$ cat src/rtl/sram_init_port.sv
// SRAM front end: sweeps INIT_VALUE into every address after reset or on request,
// then forwards bridge accesses and returns read data through a registered stage.
module sram_init_port #(
  parameter int                         SRAM_DATA_WIDTH = 32,
  parameter int                         SRAM_ADDR_WIDTH = 8,
  parameter int                         SRAM_STRB_WIDTH = 8,
  parameter logic [SRAM_DATA_WIDTH-1:0] INIT_VALUE      = '0,
  localparam int                        LANES           = SRAM_DATA_WIDTH / SRAM_STRB_WIDTH
) (
  input  logic                       AIX_CLK,
  input  logic                       RST,
  input  logic                       INIT_REQ,
  output logic                       INIT_DONE,
  input  logic                       BR_REQ,
  output logic                       BR_READY,
  input  logic [SRAM_ADDR_WIDTH-1:0] BR_ADDR,
  input  logic [SRAM_DATA_WIDTH-1:0] BR_DATA_W,
  input  logic [LANES-1:0]           BR_W_EN,
  output logic                       BR_RVALID,
  output logic [SRAM_DATA_WIDTH-1:0] BR_DATA_R,
  output logic                       SRAM_EN,
  output logic [SRAM_ADDR_WIDTH-1:0] SRAM_ADDR,
  output logic [SRAM_DATA_WIDTH-1:0] SRAM_DATA_W,
  output logic [LANES-1:0]           SRAM_W_EN,
  input  logic [SRAM_DATA_WIDTH-1:0] SRAM_DATA_R
);

  if (SRAM_DATA_WIDTH % SRAM_STRB_WIDTH != 0) begin : g_bad_strb
    $error("SRAM_DATA_WIDTH must be a multiple of SRAM_STRB_WIDTH");
  end

  typedef enum logic {ST_INIT, ST_RUN} state_t;

  state_t                     r_state;
  state_t                     w_state_next;
  logic [SRAM_ADDR_WIDTH-1:0] r_cnt;
  logic [SRAM_ADDR_WIDTH-1:0] w_cnt_next;
  logic                       r_rd_p1;
  logic                       r_rvalid;
  logic [SRAM_DATA_WIDTH-1:0] r_data_r;
  logic                       w_rd_accept;

  // Reads are accepted only in RUN; writes are any request with a lane enabled.
  assign w_rd_accept = (r_state == ST_RUN) && BR_REQ && (BR_W_EN == '0);

  // NOTE: state registers use non-blocking assignments so every flop samples
  // pre-edge values regardless of block ordering.
  always_ff @(posedge AIX_CLK) begin
    if (RST) begin
      r_state  <= ST_INIT;
      r_cnt    <= '0;
      r_rd_p1  <= 1'b0;
      r_rvalid <= 1'b0;
      r_data_r <= '0;
    end else begin
      r_state  <= w_state_next;
      r_cnt    <= w_cnt_next;
      r_rd_p1  <= w_rd_accept;
      r_rvalid <= r_rd_p1;
      if (r_rd_p1) begin
        r_data_r <= SRAM_DATA_R;
      end
    end
  end

  // NOTE: every output of this block gets a default first so no path through
  // the case statement can leave a latch behind.
  always_comb begin
    w_state_next = r_state;
    w_cnt_next   = r_cnt;
    INIT_DONE    = 1'b0;
    BR_READY     = 1'b0;
    SRAM_EN      = 1'b1;
    SRAM_ADDR    = r_cnt;
    SRAM_DATA_W  = INIT_VALUE;
    SRAM_W_EN    = '1;
    case (r_state)
      ST_INIT: begin
        w_cnt_next = r_cnt + 1'b1;
        if (r_cnt == '1) begin
          w_state_next = ST_RUN;
        end
      end
      ST_RUN: begin
        INIT_DONE   = 1'b1;
        BR_READY    = 1'b1;
        SRAM_EN     = BR_REQ;
        SRAM_ADDR   = BR_ADDR;
        SRAM_DATA_W = BR_DATA_W;
        SRAM_W_EN   = BR_REQ ? BR_W_EN : '0;
        if (INIT_REQ) begin
          w_state_next = ST_INIT;
          w_cnt_next   = '0;
        end
      end
      default: begin
        w_state_next = ST_INIT;
        w_cnt_next   = '0;
      end
    endcase
  end

  assign BR_RVALID = r_rvalid;
  assign BR_DATA_R = r_data_r;

endmodule

$ cat config.mk
export PLATFORM = ihp-sg13g2
export DESIGN_NAME = sram_init_port
export DESIGN_NICKNAME = d
export VERILOG_FILES = /design/src/rtl/sram_init_port.sv
export SDC_FILE = /design/constraint.sdc
export NUM_CORES = 1
export LEC_CHECK = 0
export BUFFER_PORTS_ARGS = -buffer_cell sg13g2_buf_2
export CORE_AREA = 18 18 128 131
export DETAILED_ROUTE_END_ITERATION = 10
export DIE_AREA = 0 0 146 149
export GPL_TIMING_DRIVEN = 0
export PLACE_DENSITY = 0.75
export SLEW_MARGIN = 20
export SYNTH_ARGS = -nofsm -noshare
export SYNTH_HDL_FRONTEND = slang
export SYNTH_SLANG_ARGS = --single-unit
$ cat constraint.sdc
create_clock -name AIX_CLK -period 1.04 [get_ports AIX_CLK]
set_clock_uncertainty 0.1 [all_clocks]
set_input_delay 0.052 -clock AIX_CLK [delete_from_list [all_inputs] [get_ports AIX_CLK]]
set_output_delay 0.052 -clock AIX_CLK [all_outputs]
set_load 0.02 [all_outputs]
$ cat ihp-sg13g2_excerpts/config.mk
# Excerpt of ihp-sg13g2/config.mk
# The design's config.mk overrides what is set with ?=.
export DONT_USE_CELLS += \
sg13g2_lgcp_1 \
sg13g2_sighold \
sg13g2_slgcp_1 \
sg13g2_dfrbp_2
export CORE_MARGIN ?= 17.5
export PLACE_DENSITY ?= 0.65
export MIN_ROUTING_LAYER    ?= Metal2
export MAX_ROUTING_LAYER    ?= Metal5
$ cat ihp-sg13g2_excerpts/tech.lef
# Excerpt of ihp-sg13g2/lef/sg13g2_tech.lef
LAYER Metal2
  TYPE ROUTING ;
  DIRECTION VERTICAL ;
  PITCH 0.48 ;
  WIDTH 0.20 ;
END Metal2
LAYER Metal3
  TYPE ROUTING ;
  DIRECTION HORIZONTAL ;
  PITCH 0.42 ;
  WIDTH 0.20 ;
END Metal3
LAYER Metal4
  TYPE ROUTING ;
  DIRECTION VERTICAL ;
  PITCH 0.48 ;
  WIDTH 0.20 ;
END Metal4
LAYER Metal5
  TYPE ROUTING ;
  DIRECTION HORIZONTAL ;
  PITCH 0.42 ;
  WIDTH 0.20 ;
END Metal5
# Excerpt of ihp-sg13g2/lef/sg13g2_stdcell.lef
SITE CoreSite
  CLASS CORE ;
  SIZE 0.48 BY 3.78 ;
END CoreSite
$ cat ihp-sg13g2_excerpts/setRC.tcl
# Excerpt of ihp-sg13g2/setRC.tcl
# kohm/um and pF/um, for estimates until the routed wires are extracted.
set_layer_rc -layer Metal2 -resistance 2.53519E-03 -capacitance 1.69121E-04
set_layer_rc -layer Metal3 -resistance 1.54329E-03 -capacitance 1.82832E-04
set_layer_rc -layer Metal4 -resistance 6.31424E-04 -capacitance 1.66454E-04
set_layer_rc -layer Metal5 -resistance 6.84051E-04 -capacitance 8.57431E-05
set_wire_rc -signal -resistance 2.07259E-03 -capacitance 1.73072E-04
set_wire_rc -clock -resistance 2.48603E-03 -capacitance 1.44812E-04
$ cat ihp-sg13g2_excerpts/cells.lib
/* Excerpt of the cell library that the flow read, with its values unchanged. It holds, for a
   selection of cell families, the type with the most instances after synthesis of run 1. It also
   covers part of the worst setup path after layout of run 1. Delay tables are given for some arcs
   of that path, cut to the rows and columns near its slews and loads. Other cells, attributes and
   tables are omitted. */
/* ihp-sg13g2/lib/sg13g2_stdcell_typ_1p20V_25C.lib */
library (sg13g2_stdcell_typ_1p20V_25C) {
  delay_model : table_lookup;
  capacitive_load_unit (1,pf);
  leakage_power_unit : "1pW";
  time_unit : "1ns";
  voltage_unit : "1V";
  input_threshold_pct_fall : 50;
  input_threshold_pct_rise : 50;
  nom_temperature : 25;
  nom_voltage : 1.2;
  output_threshold_pct_fall : 50;
  output_threshold_pct_rise : 50;
  slew_lower_threshold_pct_fall : 20;
  slew_lower_threshold_pct_rise : 20;
  slew_upper_threshold_pct_fall : 80;
  slew_upper_threshold_pct_rise : 80;
  operating_conditions (sg13g2_stdcell_typ_1p20V_25C) {
    process : 1;
    temperature : 25;
    voltage : 1.2;
  }
  lu_table_template (TIMING_DELAY_7x7ds1) {
    variable_1 : input_net_transition;
    variable_2 : total_output_net_capacitance;
  }
  cell (sg13g2_a21oi_1) {
    area : 9.072;
    cell_leakage_power : 114.477;
    pin (Y) {
      direction : "output";
      function : "!((A1*A2)+B1)";
    }
    pin (A1) {
      direction : "input";
      capacitance : 0.00301392;
    }
    pin (A2) {
      direction : "input";
      capacitance : 0.00304949;
    }
    pin (B1) {
      direction : "input";
      capacitance : 0.00287829;
    }
  }
  cell (sg13g2_and2_1) {
    area : 9.072;
    cell_leakage_power : 137.61;
    pin (X) {
      direction : "output";
      function : "(A*B)";
      timing () {
        related_pin : "A";
        timing_sense : positive_unate;
        timing_type : combinational;
        cell_rise (TIMING_DELAY_7x7ds1) {
          index_1 ("0.0186, 0.0966");
          index_2 ("0.001, 0.0234");
          values ( \
            "0.0662975, 0.135082", \
            "0.0984872, 0.168245" \
          );
        }
      }
    }
    pin (A) {
      direction : "input";
      capacitance : 0.00254256;
    }
    pin (B) {
      direction : "input";
      capacitance : 0.00253612;
    }
  }
  cell (sg13g2_buf_1) {
    area : 7.2576;
    cell_leakage_power : 110.317;
    pin (X) {
      direction : "output";
      function : "A";
    }
    pin (A) {
      direction : "input";
      capacitance : 0.00226339;
    }
  }
  cell (sg13g2_buf_16) {
    area : 45.36;
    pin (X) {
      direction : "output";
      function : "A";
      timing () {
        related_pin : "A";
        timing_sense : positive_unate;
        timing_type : combinational;
        cell_rise (TIMING_DELAY_7x7ds1) {
          index_1 ("0.0186, 0.0966");
          index_2 ("0.001, 0.3744, 0.624");
          values ( \
            "0.0559696, 0.129942, 0.174003", \
            "0.09361, 0.168776, 0.212744" \
          );
        }
      }
    }
    pin (A) {
      direction : "input";
      capacitance : 0.0170499;
    }
  }
  cell (sg13g2_buf_4) {
    area : 14.5152;
    pin (X) {
      direction : "output";
      function : "A";
      timing () {
        related_pin : "A";
        timing_sense : positive_unate;
        timing_type : combinational;
        cell_rise (TIMING_DELAY_7x7ds1) {
          index_1 ("0.0186, 0.0966, 0.174");
          index_2 ("0.001, 0.0936");
          values ( \
            "0.0708627, 0.146472", \
            "0.112562, 0.189354", \
            "0.142069, 0.221334" \
          );
        }
      }
    }
    pin (A) {
      direction : "input";
      capacitance : 0.00370215;
    }
  }
  cell (sg13g2_buf_8) {
    area : 23.5872;
    pin (X) {
      direction : "output";
      function : "A";
      timing () {
        related_pin : "A";
        timing_sense : positive_unate;
        timing_type : combinational;
        cell_rise (TIMING_DELAY_7x7ds1) {
          index_1 ("0.0186, 0.0966, 0.174");
          index_2 ("0.001, 0.1872");
          values ( \
            "0.0558704, 0.128711", \
            "0.0936785, 0.167695", \
            "0.118276, 0.194256" \
          );
        }
      }
    }
    pin (A) {
      direction : "input";
      capacitance : 0.00856578;
    }
  }
  cell (sg13g2_dfrbpq_1) {
    area : 48.9888;
    cell_leakage_power : 510.516;
    pin (Q) {
      direction : "output";
      function : "IQ";
    }
    pin (CLK) {
      direction : "input";
      capacitance : 0.00276968;
    }
    pin (D) {
      direction : "input";
      capacitance : 0.00141962;
    }
    pin (RESET_B) {
      direction : "input";
      capacitance : 0.00508666;
    }
    ff (IQ,IQN) {
      clear : "RESET_B'";
      clocked_on : "CLK";
      next_state : "D";
    }
  }
  cell (sg13g2_dfrbpq_2) {
    area : 50.8032;
    pin (Q) {
      direction : "output";
      function : "IQ";
      timing () {
        related_pin : "CLK";
        timing_sense : non_unate;
        timing_type : rising_edge;
        cell_rise (TIMING_DELAY_7x7ds1) {
          index_1 ("0.0186, 0.0966, 0.174");
          index_2 ("0.001, 0.0468");
          values ( \
            "0.167479, 0.239245", \
            "0.205028, 0.276785", \
            "0.230715, 0.302456" \
          );
        }
      }
    }
    pin (CLK) {
      direction : "input";
      capacitance : 0.00277906;
    }
    pin (D) {
      direction : "input";
      capacitance : 0.00142328;
    }
    pin (RESET_B) {
      direction : "input";
      capacitance : 0.00513072;
    }
    ff (IQ,IQN) {
      clear : "RESET_B'";
      clocked_on : "CLK";
      next_state : "D";
    }
  }
  cell (sg13g2_nand2_1) {
    area : 7.2576;
    cell_leakage_power : 81.2456;
    pin (Y) {
      direction : "output";
      function : "!(A*B)";
    }
    pin (A) {
      direction : "input";
      capacitance : 0.00288593;
    }
    pin (B) {
      direction : "input";
      capacitance : 0.00297812;
    }
  }
}
Cells and area after synthesis of run 1, for the excerpt's cell types
instances and area
  cell type                      count  total area (um^2)
  dfrbpq_1                       43     2106.5
  a21oi_1                        41     372.0
  nand2_1                        37     268.5
  and2_1                         34     308.4
  buf_1                          9      65.3
  buf_8                          2      47.2
  buf_4                          1      14.5
  types not in the excerpt (20)  93     943.5
  total                          260    4125.9

Slew, load and delay along the final worst setup path of run 1
Loads are pin plus wire capacitance. Wire resistance can move a delay away from a plain table lookup.

start of the path
  kind = flip-flop to output port
  launch clock arrival = 0.2326 ns

arcs
  cell type  arc       edge in and out  wire delay to the input (ns)  input slew (ns)  fanout  output load (pF)  arc delay (ns)  arrival at the output (ns)
  dfrbpq_2   CLK to Q  rise to rise     0.0000                        0.0454           2       0.0166            0.2046          0.4372
  buf_8      A to X    rise to rise     0.0003                        0.0465           2       0.0249            0.0787          0.5162
  buf_16     A to X    rise to rise     0.0004                        0.0265           2       0.0243            0.0644          0.5810
  buf_16     A to X    rise to rise     0.0003                        0.0203           6       0.0514            0.0666          0.6478
  buf_16     A to X    rise to rise     0.0006                        0.0261           2       0.0238            0.0640          0.7125
  buf_16     A to X    rise to rise     0.0004                        0.0201           6       0.0353            0.0634          0.7763
  buf_4      A to X    rise to rise     0.0004                        0.0225           3       0.0102            0.0804          0.8571
  and2_1     A to X    rise to rise     0.0001                        0.0276           1       0.0156            0.1149          0.9720
  buf_8      A to X    rise to rise     0.0003                        0.0740           1       0.0302            0.0941          1.0663

at the end point
  arrival time = 1.0670 ns
  required time = 0.8880 ns
  setup slack = -0.1790 ns

==> results.py, run 1 <==
metrics = {
    "run_status": {
        "status": "finished, violations left",
        "violations": "setup timing",
    },
    "yosys": {
        "synthFlopType": "dfrbpq_1",
        "syn_area_per_cell_um2": 15.9,
        "ys_seq_elements": 43,
        "netlist_top_cells_area": "dfrbpq_1, a21oi_1, nand2b_1",
        "ys_types": 27,
        "synth.cells.most_frequent": "dfrbpq_1, a21oi_1, nand2_1",
        "synth.top_cell.area_share": 0.511,
        "synth_area_um2": 4130,
        "yosys_warnings": 1,
        "synthCells": 260,
        "synth_top_area_cell": "dfrbpq_1",
        "seq_area_frac_synth": 0.511,
        "synth_most_common_cell": "dfrbpq_1",
    },
    "place": {
        "port-buffer-count": 158,
        "dp.cells": 478,
        "place.gp.congestion": 0.653,
        "dp_hpwl_mm": 10.0,
    },
    "global_route": {
        "grt-ovfl-total": 0,
        "grt_max_degree": 9,
        "grt_pass1_wl_mm": 19.5,
        "grt.total_usage": 0.0829,
        "antenna_found_initial": 0,
        "grt_pass1_vias": 2707,
    },
    "sta": {
        "period_needed_ns": 1.22,
        "setup_ws_ns": -0.179,
        "drv_fanout": 0,
        "rsz0062_at_grt": "yes",
        "worst_pin_slew_ns": 0.217,
        "final.period_utilization": 1.17,
        "setup_viol": 48,
        "maxSlewViolCount": 0,
        "finalSetupTns_ns": -4.15,
        "finalHoldViolations": 0,
        "max_freq_ghz": 0.820,
        "slew_headroom": 0.913,
    },
    "critical_path": {
        "worst_setup_path_end_kind": "output port",
        "crit_arrival_ns": 1.07,
        "crit_type": "register to output port",
        "cp.required_ns": 0.89,
        "rr_endpoint": "r_cnt[3]",
        "slowest_delay_ns": 0.20,
        "path_cells": "buf_8, buf_16, buf_16, buf_16, buf_16, buf_4, and2_1, buf_8",
        "crit_top_cell": "buf_16",
        "ff2ff_path_depth": 7,
        "reg2reg_from": "r_state",
        "crit_start": "r_state",
        "cp_slowest_cell": "dfrbpq_2",
        "crit_path_start_kind": "register",
        "ff2ff_setup_slack_ns": -0.01,
        "cp_max_fo": 6,
    },
    "drt": {
        "viasPerCell": 4.87,
        "dr_total_vias": 2628,
        "remaining_drc_errors": 0,
        "first_pass_iters": 4,
        "antenna_left": 0,
        "routed_wl_mm": 13.6,
        "drt_iter0_drc": 162,
        "wire_per_inst_um": 25.2,
    },
    "finish": {
        "final_nets": 617,
        "stdcell_count": 540,
        "area_growth_pct": 81.0,
        "final_core_util": 0.623,
        "antenna_cells": 0,
        "drive_above_1_share": 0.378,
    },
    "cts": {
        "numClockSinks": 43,
        "cts_buffer_depth": 2,
        "clk_latency_ns": 0.23,
        "cts_tree": "built",
        "cts_max_level": 3,
        "clk_pin_slew_ns": 0.05,
        "cts_made_buffers": 9,
        "clock-root-buffer": "buf_4",
    },
    "worst_hold_path": {
        "hold_path_startpoint": "RST",
        "min_to": "r_cnt[7]",
        "whs_path_depth": 4,
        "min_path_type": "input port to register",
    },
    "die": {
        "taps": 0,
        "row_count": 29,
        "start_util": 0.344,
        "core_um2": 12000,
        "die_area_um2": 21800,
        "fp.dieH_um": 149,
        "io_pins": 160,
        "dieWidth_um": 146,
    },
    "job": {
        "maxCapViolCount": 0,
    },
    "pwr": {
        "p_per_area_nw_per_um2": 442,
        "leakagePower_nw": 352,
        "ir_worst_vdd_mv": 13.4,
    },
}
## registers in the layout (all words and copies together), names as in the netlist
signal and flops:
r_rd_p1 1, BR_RVALID 1, BR_DATA_R 32, r_cnt 8, r_state 1
## worst max-delay path by stage
stage	endpoint	slack [ns]	cells past startpoint
2_1_floorplan	SRAM_ADDR[6]	0.09	4
6_report	SRAM_DATA_W[1]	-0.18	8
3_5_place_dp	SRAM_ADDR[1]	-0.49	8
3_3_place_gp	SRAM_ADDR[1]	0.005	5
4_1_cts	SRAM_ADDR[1]	-0.16	7
5_1_grt	SRAM_DATA_W[1]	-0.26	8
## layer usage
layer | up-vias | track usage | routed length, um
Metal5 | - | 0 | 0
Metal4 | 0 | 0 | 290
Metal3 | 43 | 0.129 | 6150
Metal2 | 1181 | 0.214 | 7170
Metal1 | 1404 | - | -
## layout by cell type (no fill, tap or decap), drive strengths merged
| master | count |
|---|---|
| or4 | 1 |
| nand3 | 3 |
| a21o | 5 |
| nor4 | 2 |
| a22oi | 1 |
| and2 | 34 |
| nor2b | 6 |
| nand2b | 35 |
| or2 | 2 |
| mux2 | 8 |
| inv | 11 |
| nand2 | 37 |
| dlygate4sd3 | 39 |
| nor2 | 4 |
| nand4 | 3 |
| nand3b | 2 |
| a21oi | 41 |
| dfrbpq | 43 |
| o21ai | 5 |
| buf | 214 |
| and4 | 1 |
| tiehi | 43 |
## per-stage QoR
step / setup WS, ns / power (mW) / hold slack, ns / area (um2)
6_report: -0.179 / 3.30 / 0.0456 / 7470
5_1_grt: -0.259 / 3.43 / 0.0247 / 7470
4_1_cts: -0.161 / 3.32 / 0.0400 / 7100
3_5_place_dp: -0.493 / 2.48 / 0.0841 / 5990
3_3_place_gp: 0.00472 / 2.47 / 0.0843 / 5860
2_1_floorplan: 0.0855 / 2.35 / 0.0121 / 4430
## cell type report
class / instances / area [um2]
flip-flops and latches: 43 / 2110
inverters: 6 / 45.4
multi-input cells: 190 / 1790
tie cells: 43 / 312
fillers: 629 / 4530
repair buffers: 225 / 2790
clock buffers: 9 / 131
clock inverters: 5 / 27.2
plain buffers: 19 / 261
## timing repair
action	CTS	global route
hold buffers	39	0
setup buffers	7	3
gates resized for setup	33	37
setup endpoints to repair	72	73
pin swaps	2	4
hold endpoints to repair	35	0
## kinds of logic after synthesis
kind of cell    after synthesis  synth area share
simple gates                130             0.276
compound gates               52             0.119
flops                        43             0.511
buf+inv                      26            0.0567
mux                           8            0.0356
other cells                   1           0.00176
## power breakdown
group | total, mW | switching [mW] | internal [mW]
sequential | 2.26 | 0.0120 | 2.25
combinational | 0.299 | 0.109 | 0.189
clock | 0.746 | 0.413 | 0.333
## critical path: cells and delay by family, from the launching register on
kind	cells	cell delay, ns
buffers and inverters	7	0.50
AND/OR/NAND/NOR	1	0.11
flip-flops	1	0.20
Power figures use the tool's default switching activity.
==> inputs of run 2 (changes only) <==
--- a/config.mk
+++ b/config.mk
@@ -15,3 +15,4 @@
 export SYNTH_ARGS = -nofsm -noshare
 export SYNTH_HDL_FRONTEND = slang
 export SYNTH_SLANG_ARGS = --single-unit
+export TNS_END_PERCENT = 5
==> run 2 against run 1 <==
The run still ends with setup timing unresolved; global-route usage shrank 0.051 points; wire length down 1.2%; first-iteration DRC count is 17% lower; total power is essentially flat; sequential cell count stayed put; fmax increased by 0.13%; cell count fell by 0.56%; sequential share of layout area grew 0.50 points; worst hold slack is essentially flat; worst setup slack better by 0.0016 ns; critical path type unchanged.
==> results.py, run 2 (same netlist as run 1, synthesis figures left out) <==
metrics = {
    "job": {
        "maxCapViolCount": 0,
    },
    "critical_path": {
        "crit_arrival_ns": 1.07,
        "cp.required_ns": 0.89,
        "cp_max_fo": 6,
        "rr_endpoint": "r_rd_p1",
        "ff2ff_setup_slack_ns": -0.01,
        "crit_type": "register to output port",
        "ff2ff_path_depth": 5,
        "crit_path_start_kind": "register",
        "reg2reg_from": "r_state",
        "worst_setup_path_end_kind": "output port",
    },
    "die": {
        "dieWidth_um": 146,
        "core_um2": 12000,
        "io_pins": 160,
        "taps": 0,
        "fp.dieH_um": 149,
        "row_count": 29,
        "start_util": 0.344,
        "die_area_um2": 21800,
    },
    "cts": {
        "numClockSinks": 43,
        "cts_buffer_depth": 2,
        "cts_max_level": 3,
        "clock-root-buffer": "buf_4",
        "clk_latency_ns": 0.23,
        "clk_pin_slew_ns": 0.04,
        "cts_made_buffers": 9,
        "cts_tree": "built",
    },
    "sta": {
        "worst_pin_slew_ns": 0.215,
        "maxSlewViolCount": 0,
        "period_needed_ns": 1.22,
        "finalHoldViolations": 0,
        "rsz0062_at_grt": "yes",
        "max_freq_ghz": 0.821,
        "setup_ws_ns": -0.177,
        "setup_viol": 46,
        "drv_fanout": 0,
        "slew_headroom": 0.914,
        "final.period_utilization": 1.17,
    },
    "global_route": {
        "grt-ovfl-total": 0,
        "antenna_found_initial": 0,
        "grt.total_usage": 0.0824,
        "grt_pass1_wl_mm": 19.4,
        "grt_pass1_vias": 2706,
        "grt_max_degree": 9,
    },
    "run_status": {
        "violations": "setup timing",
        "status": "finished, violations left",
    },
    "drt": {
        "antenna_left": 0,
        "first_pass_iters": 4,
        "drt_iter0_drc": 134,
        "remaining_drc_errors": 0,
        "wire_per_inst_um": 25.0,
        "routed_wl_mm": 13.4,
        "viasPerCell": 4.83,
        "dr_total_vias": 2595,
    },
    "pwr": {
        "ir_worst_vdd_mv": 11.5,
        "leakagePower_nw": 355,
        "p_per_area_nw_per_um2": 450,
    },
    "finish": {
        "stdcell_count": 537,
        "area_growth_pct": 77.9,
        "largest_reg_flops": 32,
        "mostFrequentLayoutCells": "buf_2, tiehi, a21oi_1",
        "final_nets": 614,
        "drive_above_1_share": 0.378,
        "layout_commonest_cell": "buf_2",
        "antenna_cells": 0,
    },
    "place": {
        "port-buffer-count": 158,
        "dp.cells": 478,
        "place.gp.congestion": 0.653,
        "dp_hpwl_mm": 10.0,
        "pre_cts_ws_ns": -0.493,
    },
    "worst_hold_path": {
        "min_path_type": "input port to register",
        "min_to": "r_cnt[7]",
        "whs_path_depth": 4,
        "hold_path_startpoint": "RST",
    },
}
## run 2: cell type report
cell class	count	area, um2
repair buffers	222	2670
clock buffers	9	131
multi-input cells	190	1780
tie cells	43	312
inverters	6	38.1
flip-flops and latches	43	2110
fillers	638	4660
plain buffers	19	265
clock inverters	5	27.2
## run 2: critical path: stages, from the launching register on
cell and delay, ns:
dfrbpq_2 0.20, buf_8 0.08, buf_16 0.06, buf_16 0.07, buf_16 0.06, buf_16 0.06
buf_4 0.08, and2_1 0.12, buf_8 0.10
## run 2: where the power goes
group          internal (mW)  switching [mW]  total (mW)
Clock                  0.333           0.415       0.748
Combinational          0.189           0.108       0.297
Sequential              2.25          0.0119        2.26
## run 2: timing repair
action	CTS	global route
pin swaps	0	2
setup buffers	7	0
hold buffers	39	0
endpoints found under the hold margin	35	0
setup endpoints to repair	72	73
gates resized for setup	30	30
## run 2: how the worst max path moves through the flow
| stage | from | to | slack (ns) | cells past startpoint |
|---|---|---|---|---|
| floorplan | r_state | SRAM_ADDR[6] | 0.09 | 4 |
| global placement | r_state | SRAM_ADDR[1] | 0.005 | 5 |
| detailed placement | r_state | SRAM_ADDR[1] | -0.49 | 8 |
| CTS | r_state | SRAM_ADDR[1] | -0.16 | 7 |
| global route | r_state | SRAM_DATA_W[1] | -0.25 | 8 |
| finish | r_state | SRAM_DATA_W[1] | -0.18 | 8 |
## run 2: through the flow
step	setup TNS [ns]	hold WS (ns)	utilization	cell area, um2	power (mW)
2_1_floorplan	0	0.0121	-	4430	2.35
3_3_place_gp	0	0.0843	0.489	5860	2.47
3_5_place_dp	-15.94	0.0841	0.500	5990	2.48
4_1_cts	-4.60	0.0400	0.589	7060	3.32
5_1_grt	-7.77	0.0268	0.612	7340	3.42
6_report	-3.98	0.0454	0.612	7340	3.30
## run 2: metal layers
| metal | global-route usage | up-vias | routed length [um] |
|---|---|---|---|
| Metal3 | 0.129 | 44 | 6070 |
| Metal5 | 0 | - | 0 |
| Metal1 | - | 1392 | - |
| Metal2 | 0.212 | 1159 | 7050 |
| Metal4 | 0 | 0 | 332 |
==> inputs of run 3 (changes only) <==
--- a/config.mk
+++ b/config.mk
@@ -6,11 +6,11 @@
 export NUM_CORES = 1
 export LEC_CHECK = 0
 export BUFFER_PORTS_ARGS = -buffer_cell sg13g2_buf_2
-export CORE_AREA = 18 18 128 131
+export CORE_AREA = 18 18 115 118
 export DETAILED_ROUTE_END_ITERATION = 10
-export DIE_AREA = 0 0 146 149
+export DIE_AREA = 0 0 133 136
 export GPL_TIMING_DRIVEN = 0
-export PLACE_DENSITY = 0.75
+export PLACE_DENSITY = 0.91
 export SLEW_MARGIN = 20
 export SYNTH_ARGS = -nofsm -noshare
 export SYNTH_HDL_FRONTEND = slang
==> run 3 against run 2 <==
The run still ends with setup timing unresolved; die area decreased by 17%; global-route usage rose by 2.2 points; sequential cell count did not move; design area rose by 1.8%; largest cell class unchanged; largest power group unchanged.
==> results.py, run 3 (same netlist as run 1, synthesis figures left out) <==
metrics = {
    "finish": {
        "area_growth_pct": 81.2,
        "antenna_cells": 0,
        "drive_above_1_share": 0.388,
        "nFillCells": 345,
        "largest_reg_flops": 32,
        "regArea_um2": 2110,
        "mostFrequentLayoutCells": "buf_2, tiehi, a21oi_1",
        "multi_input_area_um2": 1800,
        "final_nets": 616,
        "layout_commonest_cell": "buf_2",
        "final_core_util": 0.788,
    },
    "critical_path": {
        "path_cells": "buf_16, buf_16, buf_16, buf_16, mux2_2, buf_8",
        "crit_arrival_ns": 1.01,
        "crit_type": "register to output port",
        "worst_path_dominant_cell_family": "buffers and inverters",
        "cp.required_ns": 0.89,
        "crit_path_start_kind": "register",
        "worst_setup_path_end_kind": "output port",
        "ff2ff_setup_slack_ns": 0.02,
        "slowest_delay_ns": 0.21,
        "crit_buf_inv": 5,
        "cp_max_fo": 8,
        "crit_top_cell": "buf_16",
        "cp_slowest_cell": "dfrbpq_2",
    },
    "sta": {
        "rsz0062_at_grt": "yes",
        "worst_pin_slew_ns": 0.189,
        "setup_viol": 41,
        "period_needed_ns": 1.16,
        "finalHoldViolations": 0,
        "maxSlewViolCount": 0,
        "max_freq_ghz": 0.862,
        "setup_ws_ns": -0.120,
        "final.period_utilization": 1.12,
        "drv_fanout": 0,
        "slew_headroom": 0.925,
    },
    "drt": {
        "first_pass_iters": 4,
        "remaining_drc_errors": 0,
        "dr_total_vias": 2815,
        "viasPerCell": 5.22,
        "antenna_left": 0,
        "wire_per_inst_um": 27.8,
        "drt_iter0_drc": 287,
        "routed_wl_mm": 15.0,
    },
    "die": {
        "dieWidth_um": 133,
        "core_um2": 9480,
        "io_pins": 160,
        "die_area_um2": 18100,
        "taps": 0,
        "row_count": 26,
        "start_util": 0.435,
        "fp.dieH_um": 136,
    },
    "cts": {
        "cts_tree": "built",
        "cts_max_level": 3,
        "clock-root-buffer": "buf_4",
        "clk_latency_ns": 0.22,
        "numClockSinks": 43,
        "cts_made_buffers": 9,
        "clk_pin_slew_ns": 0.05,
        "cts_buffer_depth": 2,
    },
    "place": {
        "dp_hpwl_mm": 9.78,
        "place.gp.congestion": 0.650,
        "pre_cts_ws_ns": -0.518,
        "port-buffer-count": 158,
    },
    "job": {
        "maxCapViolCount": 0,
    },
    "global_route": {
        "globalRoutemetal4Util": 0.00433,
        "use_metal3": 0.158,
        "grt-busiest-layer": "Metal2",
        "grt_pass1_wl_mm": 20.2,
        "metal2_usage": 0.273,
        "grt_max_degree": 11,
        "grt_pass1_vias": 2880,
        "grt.total_usage": 0.104,
        "antenna_found_initial": 0,
        "grt-ovfl-total": 0,
    },
    "pwr": {
        "p_per_area_nw_per_um2": 439,
        "leakagePower_nw": 211,
        "ir_worst_vdd_mv": 5.44,
    },
    "run_status": {
        "status": "finished, violations left",
        "violations": "setup timing",
    },
    "worst_hold_path": {
        "min_path_type": "input port to register",
    },
}
==> run 3: path summary, 6_finish.rpt <==
| path | startpoint | to | cells after the start |
|---|---|---|---|
| max | r_state | SRAM_ADDR[1] | 6 |
| min | RST | r_rd_p1 | 4 |
| max reg2reg | r_state | r_cnt[5] | 5 |
| min reg2reg | BR_DATA_R[28] | BR_DATA_R[28] | 2 |
==> run 3: metal layers <==
layer | routed length (um) | vias up
Metal5 | 0 | -
Metal2 | 7810 | 1292
Metal4 | 844 | 0
Metal1 | - | 1401
Metal3 | 6310 | 122
==> run 3: area by class of cell <==
| class | instances | area share |
|---|---|---|
| clock inverters | 5 | 0.00364 |
| tie cells | 43 | 0.0417 |
| clock buffers | 9 | 0.0175 |
| repair buffers | 224 | 0.369 |
| inverters | 6 | 0.00510 |
| multi-input cells | 190 | 0.241 |
| flip-flops and latches | 43 | 0.283 |
| plain buffers | 19 | 0.0398 |
==> run 3: worst min-delay path: cells and delay by family <==
family | cells | cell delay (ns)
AND/OR/NAND/NOR | 2 | 0.16
buffers and inverters | 2 | 0.23
==> run 3: timing repair <==
item,4_1_cts,5_1_grt
setup endpoints to repair,77,76
hold buffers,39,0
pin swaps,0,3
cloned,0,0
setup buffers,8,2
gates resized for setup,31,47
hold endpoints to repair,35,0
==> run 3: where the power goes <==
part           internal, mW  total [mW]  switching [mW]
Combinational         0.190       0.311           0.120
Sequential             2.25        2.26          0.0121
Clock                 0.333       0.713           0.380
==> run 3: per-stage QoR <==
step	total power, mW	std cells	TNS (ns)	hold slack (ns)	area (um2)
2_1_floorplan	2.35	302	0	0.0121	4430
4_1_cts	3.28	537	-5.22	0.140	7090
6_report	3.28	539	-2.23	0.159	7480
5_1_grt	3.40	539	-5.04	0.151	7480
3_5_place_dp	2.48	477	-14.85	0.0876	5990
3_3_place_gp	2.47	460	0	0.0849	5860
